### config.mk
export PLATFORM = asap7
export DESIGN_NAME = debounce_scan
export DESIGN_NICKNAME = d
export VERILOG_FILES = /design/src/rtl/debounce_scan.sv
export SDC_FILE = /design/constraint.sdc
export NUM_CORES = 1
export LEC_CHECK = 0
export BUFFER_PORTS_ARGS = -buffer_cell BUFx2_ASAP7_75t_R
export CAP_MARGIN = 0
export CORE_ASPECT_RATIO = 1.1
export CORE_MARGIN = 1.2
export CORE_UTILIZATION = 45
export CORNER = BC
export CTS_BUF_LIST = BUFx8_ASAP7_75t_R BUFx16f_ASAP7_75t_R
export DETAILED_ROUTE_END_ITERATION = 6
export PLACE_DENSITY = 0.65
export SETUP_SLACK_MARGIN = 40.0
export SYNTH_ARGS = -nofsm -noshare
export SYNTH_HDL_FRONTEND = slang
export SYNTH_SLANG_ARGS = --single-unit
export TNS_END_PERCENT = 10
### constraint.sdc
# times in ps, capacitances in fF
create_clock -name clk_i -period 265 [get_ports clk_i]
set_clock_uncertainty 15 [all_clocks]
set_input_delay 79.5 -clock clk_i [delete_from_list [all_inputs] [get_ports clk_i]]
set_output_delay 79.5 -clock clk_i [all_outputs]
set_load 1 [all_outputs]
### src/rtl/debounce_scan.sv
// debounce_scan: one debounce counter shared round-robin among NBTN buttons.
// Each button keeps a 2-bit state; the counter is lent to one unconfirmed change at a time.
module debounce_scan_btn (
  input  logic clk_i,
  input  logic rst_i,
  input  logic btn_i,
  input  logic grant_i,
  input  logic done_i,
  output logic req_o,
  output logic lvl_o
);
  typedef enum logic [1:0] {WAIT_LOW, WAIT_HIGH, CNT_HIGH, CNT_LOW} st_e;
  st_e st_q, st_d;

  always_ff @(posedge clk_i or posedge rst_i) begin
    if (rst_i) st_q <= WAIT_LOW;
    else       st_q <= st_d;
  end

  // Accept-then-confirm: the level flips at grant, the window only holds it.
  always_comb begin
    st_d = st_q;
    case (st_q)
      WAIT_LOW:  if (grant_i) st_d = CNT_HIGH;
      WAIT_HIGH: if (grant_i) st_d = CNT_LOW;
      CNT_HIGH:  if (done_i)  st_d = WAIT_HIGH;
      CNT_LOW:   if (done_i)  st_d = WAIT_LOW;
      default:   st_d = WAIT_LOW;
    endcase
  end

  assign req_o = ((st_q == WAIT_LOW) && btn_i) || ((st_q == WAIT_HIGH) && !btn_i);
  assign lvl_o = (st_q == CNT_HIGH) || (st_q == WAIT_HIGH);
endmodule

module debounce_scan #(
  parameter int NBTN      = 4,
  parameter int MAX_COUNT = 4095,
  parameter int CNT_W     = $clog2(MAX_COUNT + 1),
  parameter int PTR_W     = $clog2(NBTN)
) (
  input  logic             clk_i,
  input  logic             rst_i,
  input  logic             tp_i,
  input  logic [NBTN-1:0]  btn_i,
  output logic [NBTN-1:0]  btn_o,
  output logic [NBTN-1:0]  press_o,
  output logic [NBTN-1:0]  release_o,
  output logic             busy_o,
  output logic [PTR_W-1:0] owner_o
);
  typedef enum logic {IDLE, OWNED} eng_e;

  eng_e             eng_q, eng_d;
  logic [CNT_W-1:0] cnt_q, cnt_d;
  logic [PTR_W-1:0] owner_q, owner_d;
  logic [NBTN-1:0]  prev_q, prev_d, press_q, press_d, rel_q, rel_d;
  logic [NBTN-1:0]  req, grant, done, lvl;
  logic [PTR_W-1:0] win, cand;
  logic             found, grant_vld, complete;

  for (genvar i = 0; i < NBTN; i++) begin : g_btn
    debounce_scan_btn u_btn (
      .clk_i   (clk_i),
      .rst_i   (rst_i),
      .btn_i   (btn_i[i]),
      .grant_i (grant[i]),
      .done_i  (done[i]),
      .req_o   (req[i]),
      .lvl_o   (lvl[i])
    );
  end

  // Round-robin: scan from last_grant+1, wrapping, first requester wins.
  always_comb begin
    win   = owner_q;
    cand  = owner_q;
    found = 1'b0;
    for (int k = 0; k < NBTN; k++) begin
      cand = (cand == PTR_W'(NBTN - 1)) ? '0 : cand + PTR_W'(1);
      if (!found && req[cand]) begin
        found = 1'b1;
        win   = cand;
      end
    end
  end

  always_comb begin
    eng_d     = eng_q;
    cnt_d     = cnt_q;
    owner_d   = owner_q;
    grant_vld = (eng_q == IDLE) && (|req);
    complete  = (eng_q == OWNED) && (cnt_q == CNT_W'(MAX_COUNT));
    if (grant_vld) begin
      eng_d   = OWNED;
      cnt_d   = '0;
      owner_d = win;
    end else if (complete) begin
      // completion wins over a coincident tick, so the count never passes MAX_COUNT
      eng_d = IDLE;
      cnt_d = '0;
    end else if ((eng_q == OWNED) && tp_i) begin
      cnt_d = cnt_q + CNT_W'(1);
    end
  end

  assign grant = grant_vld ? (NBTN'(1) << win)     : '0;
  assign done  = complete  ? (NBTN'(1) << owner_q) : '0;

  always_comb begin
    prev_d  = lvl;
    press_d = lvl & ~prev_q;
    rel_d   = ~lvl & prev_q;
  end

  always_ff @(posedge clk_i or posedge rst_i) begin
    if (rst_i) begin
      eng_q   <= IDLE;
      cnt_q   <= '0;
      owner_q <= PTR_W'(NBTN - 1);
      prev_q  <= '0;
      press_q <= '0;
      rel_q   <= '0;
    end else begin
      eng_q   <= eng_d;
      cnt_q   <= cnt_d;
      owner_q <= owner_d;
      prev_q  <= prev_d;
      press_q <= press_d;
      rel_q   <= rel_d;
    end
  end

  assign btn_o     = lvl;
  assign press_o   = press_q;
  assign release_o = rel_q;
  assign busy_o    = (eng_q == OWNED);
  assign owner_o   = owner_q;
endmodule

==> impl_metrics.csv, run 1 <==
group,metric,value,unit
synth,synth_area_per_cell,0.159,sq um
drt,m3_length,255,um
synth,synth_area_leaders,"DFFASRHQNx1 (50%), XOR2x2 (6.7%), AND3x1 (3.7%)",
synth,synth_xor_area_share,9.75,%
clock_network,clockRootBuffer,"BUFx8",
clock_network,cts_buffer_depth,2,
synth,yosysTopAreaCell,"DFFASRHQNx1",
synth,synth_top_cell_area_share,50.4,%
sta,period_minus_slack,235,ps
sta,period_share,88.7,%
clock_network,cts_tree,"built",
floorplanning,initial_core_util,46.5,%
synth,syn_inst,166,
worst_setup_path,max_stage_delay,46,ps
floorplanning,core_area,56.7,sq um
finish,area_growth_syn_to_layout,26.6,%
synth,yosysSeqAreaShare,50.4,%
clock_network,cts_hold_buf,0,
placement,dp_hpwl,347,um
clock_network,clk_latency,36,ps
synth,synth_comb_area_leader,"simple AND/OR/NAND/NOR gates",
synth,yosys.area_share.simple,22.4,%
drt,drc,0,
worst_setup_path,worstPathArrival,243,ps
power,power,501,uW
synth,synth_cell_types,28,
sta,slew-limit-headroom,70.7,%
synth,ys_ff_latch,35,
finish,fin_util,58.8,%
clock_network,path_clk_slew,11,ps
global_routing,grt_start_max_net_pins,16,
worst_setup_path,critPathRequiredTime,273,ps
synth,synth_area,26.3,sq um
global_routing,gr-total-overflow,0,
floorplanning,die_x,9.69,um
placement,dpl_worst_slack,19.8,ps
sta,setup_viol,0,
worst_setup_path,path_cells,"OR5x1, OR5x2, BUFx6f, OR4x1, XOR2x2",
drt,wl_per_cell,1.60,um
global_routing,grt_pass1_wl,769,um
synth,ys_warn_count,1,
sta,tightestPinTransition,93.9,ps
finish,antenna_cells,0,
flow_run,maxCapViolCount,0,
worst_setup_path,endpoint_kind,"flip-flop",
worst_setup_path,critical_path.slowest_cell,"OR5x2",
drt,wirelength,476,um
hold_path,hold_path.class,"reg -> reg",
sta,hold_violations,0,
drt,drt_pass1_iterations,2,
synth,synth_compound_area_share,11.5,%
placement,numPortBuffers,21,
finish,drive_above_1_share,37.2,%
floorplanning,io_pins,22,
placement,place_congestion,0.530,
drt,antenna_left,0,
synth,synthMostInstantiatedCell,"DFFASRHQNx1",
clock_network,htreeDepth,2,
power,power_leakage,17.0,nW
global_routing,grt_pass1_vias,1657,
worst_setup_path,path_class,"reg -> reg",
worst_setup_path,crit_fanout,5,
synth,synth_adder_area_share,0,%
power,ir_drop,2750,uV
synth,synth_flop_cell,"DFFASRHQNx1",
synth,synth-async-reset-ratio,100,%
floorplanning,die_y,10.4,um
sta,max_freq,4260,MHz
finish,finalNetCount,245,
sta,slew_violations,0,
outcome,status,"finished clean",
sta,rsz0062_at_grt,"yes",
worst_setup_path,start_kind,"flip-flop",
floorplanning,die_area,101,sq um
floorplanning,num_rows,29,
drt,m2_length,174,um
sta,tns,0,ps
drt,vias_per_cell,5.98,
drt,drt_iter0_markers,24,
drt,wl_m4,32,um
power,p_per_area,15000,nW/um^2
sta,timing.final.ws_setup,30.0,ps
clock_network,cts_buffers,5,
clock_network,clock_sinks,35,
synth,yosys-top-cells-count,"DFFASRHQNx1 (35), INVx1 (17), AND3x1 (11), BUFx2 (11), XOR2x2 (11)",
global_routing,grt.total_usage,5.82,%
drt,via_count,1777,
[placed cells by master, fill, tap and decap left out, types with 3 or more instances in the layout]
cell type	Yosys	final
DFFASRHQNx1	35	35
OAI21x1	5	5
NAND3x1	3	3
OA21x2	3	3
XOR2x2	11	11
BUFx8	0	6
BUFx3	0	20
OR2x2	7	7
TIEHIx1	1	35
NAND2x1	8	8
BUFx2	11	21
OR3x1	6	6
XNOR2x2	5	5
AO21x1	3	3
INVx1	17	17
AND3x1	11	11
AND2x2	8	8
NOR2x1	5	5
OR4x1	9	9
[registers in the layout, summed over array words and instances, names as in the netlist]
register	cells
busy_o	1
cnt_q	12
g_btn.u_btn.st_q	8
owner_o	2
press_o	4
prev_q	4
release_o	4
[final timing paths]
check	start	end	slack (ps)	depth (start not counted)
max	cnt_q[3]	g_btn[2].u_btn.st_q[0]	30	5
min	prev_q[2]	release_o[2]	23	1
max reg2reg	cnt_q[3]	g_btn[2].u_btn.st_q[0]	30	5
min reg2reg	prev_q[2]	release_o[2]	23	1
max in group asynchronous	rst_i	cnt_q[8]	128	3
min in group asynchronous	rst_i	release_o[2]	49	2
[cell type report]
cell class	instances	area [sq um]
Clock inverter	2	0.131
Timing Repair Buffer	42	3.43
Tie cell	35	1.53
Inverter	17	0.744
Multi-Input combinational cell	102	11.5
Tap cell	58	1.69
Clock buffer	6	1.05
Fill cell	317	23.3
Sequential cell	35	13.3
[cells by family (layout without fill, tap and decap cells)]
| logic type | count (synthesis) | after routing |
|---|---|---|
| other | 1 | 35 |
| DFF | 35 | 35 |
| AOI/OAI and AO/OA | 24 | 24 |
| and+or+nand+nor | 62 | 62 |
| xor gates and xnor gates | 16 | 16 |
| buffers and inverters | 28 | 67 |
[what timing repair did]
action	4_1_cts	5_1_grt
gates resized for setup	0	1
setup buffers	2	12
endpoints found under the setup margin	14	14
pin swaps	0	7
gates cloned	0	0
[critical path: cells and delay by family, from the launching register on]
kind	cells	cell delay, ps
XOR/XNOR	1	25
buffers and inverters	1	16
flip-flops	1	46
AND/OR/NAND/NOR	3	119
[metrics by stage]
stage,instances,hold slack (ps),cell area (sq um)
after floorplan,200,23.2,27.8
after global placement,275,23.8,30.9
after detailed placement,275,24.7,30.9
after CTS,285,24.0,32.2
after global routing,297,26.2,33.3
final,297,23.5,33.3
[routing by layer]
| layer | track usage [%] | share of wire (%) |
|---|---|---|
| M7 | 0 | 0 |
| M6 | 0 | 0 |
| M3 | 12.5 | 54 |
| M5 | 1.81 | 2.7 |
| M4 | 1.76 | 6.7 |
| M2 | 12.1 | 37 |
[report_power, final]
part	internal (mW)	switching [mW]
registers	0.176	0.0180
logic	0.0706	0.0592
clock network	0.105	0.0723
Power figures use the tool's default switching activity.
==> inputs of run 2 (changes only) <==
PLACE_DENSITY = not set   (was 0.65)
PLACE_DENSITY_LB_ADDON = 0.25   (was not set)
clock period = 230 ps   (was 265 ps; I/O delays follow)
==> impl_metrics.csv, run 2 (synthesis results as in run 1) <==
group,metric,value,unit
finish,drive_above_1_share,37.6,%
sta,hold_violations,0,
sta,rsz0062_at_grt,"yes",
worst_setup_path,endpoint_kind,"flip-flop",
finish,area_growth_syn_to_layout,27.6,%
power,ir_drop,4250,uV
worst_setup_path,cp_num_buf_inv,0,
flow_run,maxCapViolCount,0,
placement,dp.cells,287,
placement,dpl_worst_slack,-2.37,ps
sta,slew-limit-headroom,70.6,%
worst_setup_path,max_stage_delay,44,ps
power,power_leakage,17.4,nW
global_routing,grt_pass1_wl,746,um
drt,antenna_left,0,
clock_network,clockRootBuffer,"BUFx8",
finish,final_cell_mix,"DFFASRHQNx1 (35), TIEHIx1 (35), BUFx3 (24), BUFx2 (21), INVx1 (17)",
drt,drt_iter0_markers,34,
drt,drt_pass1_iterations,2,
clock_network,cts_hold_buf,0,
drt,wirelength,442,um
clock_network,htreeDepth,2,
drt,drc,0,
sta,period_minus_slack,224,ps
worst_setup_path,critical_path.slowest_cell,"DFFASRHQNx1",
placement,dp_hpwl,330,um
worst_setup_path,path_class,"reg -> reg",
clock_network,clk_latency,36,ps
global_routing,grt_start_max_net_pins,15,
drt,wl_per_cell,1.47,um
outcome,status,"finished clean",
clock_network,path_clk_slew,11,ps
worst_setup_path,worstPathArrival,231,ps
floorplanning,num_rows,29,
sta,setup_viol,0,
worst_setup_path,start_kind,"flip-flop",
clock_network,cts_tree,"built",
global_routing,gr-total-overflow,0,
clock_network,clock_sinks,35,
worst_setup_path,crit_fanout,8,
floorplanning,core_area,56.7,sq um
floorplanning,initial_core_util,46.5,%
floorplanning,die_area,101,sq um
worst_setup_path,path_cells,"OR5x1, OA31x2, OR4x1, XOR2x2, AND2x2",
floorplanning,die_x,9.69,um
finish,antenna_cells,0,
worst_setup_path,crit_family,"simple AND/OR/NAND/NOR gates",
worst_setup_path,critPathRequiredTime,237,ps
sta,slew_violations,0,
global_routing,grt_pass1_vias,1662,
clock_network,cts_buffers,5,
floorplanning,io_pins,22,
placement,place_congestion,0.507,
finish,final_cells,300,
sta,tightestPinTransition,94.0,ps
hold_path,hold_path.class,"reg -> reg",
drt,via_count,1765,
sta,timing.final.ws_setup,6.44,ps
finish,regMostFlops,"cnt_q",
clock_network,cts_resized,0,
clock_network,cts_buffer_depth,2,
finish,largestRegisters,"cnt_q: 12 flops, g_btn.u_btn.st_q: 8 flops",
sta,period_share,97.2,%
global_routing,grt.total_usage,5.72,%
finish,finalNetCount,249,
finish,largest_reg_flops,12,
floorplanning,die_y,10.4,um
sta,max_freq,4470,MHz
placement,numPortBuffers,21,
drt,vias_per_cell,5.88,
power,p_per_area,16900,nW/um^2
==> run 2: cell count changes in the layout (fill, tap and decap cells not counted), sizes merged <==
cell	delta
BUF	+4
INV	-1
==> run 2: metal layers <==
metal | wire, um | track usage [%] | vias to the layer above
M1 | - | - | 675
M2 | 160 | 12.4 | 971
M3 | 216 | 11.2 | 102
M4 | 47 | 1.99 | 17
M5 | 17 | 2.42 | 0
M6 | 0 | 0 | 0
M7 | 0 | 0 | -
==> run 2: timing repair <==
| action | in CTS | in global routing |
|---|---|---|
| setup endpoints to repair | 29 | 29 |
| pin swaps | 7 | 0 |
| setup buffers | 6 | 0 |
==> run 2: worst paths after layout <==
check / start / to / slack (ps) / cells past startpoint
setup / recovery: cnt_q[1] / cnt_q[9] / 6 / 5
hold / removal: prev_q[2] / release_o[2] / 24 / 1
setup reg to reg: cnt_q[1] / cnt_q[9] / 6 / 5
hold reg to reg: prev_q[2] / release_o[2] / 24 / 1
max in group asynchronous: rst_i / cnt_q[10] / 110 / 3
min in group asynchronous: rst_i / prev_q[2] / 38 / 2
==> run 2: power breakdown <==
group	switching (mW)	internal, mW
Sequential	0.0163	0.203
Combinational	0.0707	0.0819
Clock	0.0779	0.119
Total	0.165	0.404
==> run 2: cell type report <==
cell class	instances	area, sq um
Clock buffer	6	1.05
Clock inverter	1	0.0583
Fill cell	319	23.1
Inverter	17	0.744
Multi-Input combinational cell	102	11.5
Sequential cell	35	13.3
Tap cell	58	1.69
Tie cell	35	1.53
Timing Repair Buffer	46	3.78
==> run 2: stage by stage <==
| step | area (sq um) | utilization, % | TNS [ps] | hold WS [ps] | power [mW] |
|---|---|---|---|---|---|
| 3_5_place_dp | 32.0 | 56.4 | -13.2 | 24.2 | 0.369 |
| 3_3_place_gp | 32.0 | 56.4 | -7.85 | 23.6 | 0.369 |
| 2_1_floorplan | 27.8 | - | -3.78 | 23.2 | 0.328 |
| 4_1_cts | 33.6 | 59.3 | 0 | 24.6 | 0.571 |
| 6_report | 33.6 | 59.3 | 0 | 24.2 | 0.568 |
| 5_1_grt | 33.6 | 59.3 | 0 | 25.6 | 0.588 |
==> inputs of run 3 (changes only) <==
CORE_UTILIZATION = 40   (was 45)
==> impl_metrics.csv, run 3 (synthesis results as in run 1) <==
group,metric,value,unit
hold_path,hold_end,"release_o[0]",
sta,period_share,97.9,%
sta,slew-limit-headroom,69.9,%
finish,drive_above_1_share,41.2,%
worst_setup_path,crit_fanout,5,
finish,antenna_cells,0,
worst_setup_path,r2r-end,"cnt_q[9]",
clock_network,cts_buffer_depth,2,
hold_path,hold_depth,1,
floorplanning,die_y,10.9,um
global_routing,grt.total_usage,5.26,%
finish,finalInstanceArea,34.8,sq um
finish,fillerInstances,339,
power,power,580,uW
sta,timing.final.ws_setup,4.87,ps
clock_network,clk_latency,36,ps
placement,dp_hpwl,336,um
global_routing,grt_start_max_net_pins,18,
finish,final_cells,315,
floorplanning,core_area,62.1,sq um
finish,finalNetCount,261,
placement,place_area,33.0,sq um
clock_network,clock_sinks,35,
power,ir_drop,4780,uV
worst_setup_path,path_cells,"OR5x1, BUFx3, OA31x2, OR4x1, XOR2x2, AND2x2",
global_routing,grt_pass1_vias,1637,
finish,seqCellArea,13.3,sq um
clock_network,cts_buffers,5,
drt,drc,0,
drt,via_count,1772,
placement,numPortBuffers,21,
worst_setup_path,cp_num_buf_inv,1,
worst_setup_path,critPathRequiredTime,238,ps
placement,place_congestion,0.538,
floorplanning,die_area,111,sq um
global_routing,gr-total-overflow,0,
drt,drt_pass1_iterations,3,
worst_setup_path,endpoint_kind,"flip-flop",
sta,max_freq,4440,MHz
placement,dpl_worst_slack,-2.27,ps
worst_setup_path,max_stage_delay,43,ps
placement,dp.cells,299,
finish,largest_reg_flops,12,
sta,slew_violations,0,
worst_setup_path,reg2regPathDepth,6,
floorplanning,die_x,10.1,um
drt,antenna_left,0,
flow_run,maxCapViolCount,0,
sta,setup_viol,0,
floorplanning,io_pins,22,
drt,vias_per_cell,5.63,
finish,final_cell_mix,"BUFx3 (36), DFFASRHQNx1 (35), TIEHIx1 (35), BUFx2 (20), INVx1 (16)",
drt,wl_per_cell,1.45,um
sta,tns,0,ps
floorplanning,num_rows,30,
clock_network,cts_tree,"built",
power,power_leakage,19.1,nW
sta,rsz0062_at_grt,"yes",
drt,drt_iter0_markers,36,
worst_setup_path,start_kind,"flip-flop",
worst_setup_path,r2r-start,"cnt_q[3]",
power,p_per_area,16700,nW/um^2
worst_setup_path,crit_family,"simple AND/OR/NAND/NOR gates",
finish,largestRegisters,"cnt_q: 12 flops, g_btn.u_btn.st_q: 8 flops",
drt,wirelength,456,um
worst_setup_path,reg2reg_slack,5,ps
hold_path,hold_path.class,"reg -> reg",
clock_network,clockRootBuffer,"BUFx8",
clock_network,htreeDepth,2,
finish,multi_input_area,11.5,sq um
outcome,status,"finished clean",
sta,period_minus_slack,225,ps
finish,final_common_cell,"BUFx3",
worst_setup_path,critical_path.slowest_cell,"DFFASRHQNx1",
sta,hold_violations,0,
global_routing,grt_pass1_wl,747,um
worst_setup_path,path_class,"reg -> reg",
hold_path,min-delay-start,"prev_q[0]",
floorplanning,initial_core_util,42.4,%
clock_network,path_clk_slew,13,ps
sta,tightestPinTransition,96.4,ps
finish,area_growth_syn_to_layout,32.1,%
worst_setup_path,worstPathArrival,234,ps
finish,regMostFlops,"cnt_q",
[run 3: cell count changes in the layout (fill, tap and decap cells not counted)]
| cell | before | now |
|---|---|---|
| BUFx3 | 24 | 36 |
| INVx3 | 0 | 2 |
| BUFx2 | 21 | 20 |
| BUFx6f | 1 | 2 |
| BUFx8 | 6 | 5 |
| INVx1 | 17 | 16 |
| INVx4 | 0 | 1 |
[run 3: worst reg2reg max path, delay by kind of cell, from the launching register on]
family / cells / stage delay (ps)
AOI/OAI and AO/OA: 1 / 22
xor gates and xnor gates: 1 / 27
buffers and inverters: 1 / 18
DFF: 1 / 43
and+or+nand+nor: 3 / 88
[run 3: worst max path at each step]
stage | depth (start not counted) | endpoint | slack, ps | from
6_report | 6 | cnt_q[9] | 5 | cnt_q[3]
5_1_grt | 6 | cnt_q[9] | 2 | cnt_q[3]
4_1_cts | 6 | cnt_q[9] | 6 | cnt_q[3]
3_5_place_dp | 6 | g_btn[0].u_btn.st_q[1] | -2 | btn_i[3]
3_3_place_gp | 6 | g_btn[1].u_btn.st_q[1] | -1 | btn_i[3]
2_1_floorplan | 5 | g_btn[3].u_btn.st_q[0] | -4 | cnt_q[2]
[run 3: repair_timing]
item                                   CTS  global route
hold buffers                             0             0
gates resized for setup                  2             0
endpoints found under the hold margin    0             0
pin swaps                                5             1
setup endpoints to repair               29            29
setup buffers                            8             0
[run 3: area by class of cell]
| cell class | instances | share of cell area (%) |
|---|---|---|
| clock buffer | 5 | 2.51 |
| multi-input combinational | 102 | 33.0 |
| sequential | 35 | 38.1 |
| timing repair buffer | 58 | 14.1 |
| inverter | 17 | 2.18 |
| clock inverter | 3 | 0.671 |
| tie | 35 | 4.40 |
| tap | 60 | 5.03 |
[run 3: per-stage QoR]
step | hold slack, ps | utilization, %
CTS | 23.9 | 56.0
global route | 25.0 | 56.0
detailed placement | 23.9 | 53.1
global placement | 23.9 | 53.1
finish | 23.7 | 56.0
floorplan | 23.2 | -
[run 3: power breakdown]
group / total (mW) / switching [mW] / leakage [nW] / internal [mW]
registers: 0.220 / 0.0175 / 3.88 / 0.202
clock network: 0.198 / 0.0922 / 0.924 / 0.106
logic: 0.162 / 0.0712 / 14.3 / 0.0912
total: 0.580 / 0.181 / 19.1 / 0.399
[run 3: per-layer routing]
layer	routed length [um]	up-vias	share of wire [%]	global-route usage, %
M7	0	-	0	0
M6	0	0	0	0
M5	15	0	3.3	1.82
M4	28	16	6.1	1.91
M3	227	67	50	9.94
M2	185	989	41	12.1
M1	-	700	-	-
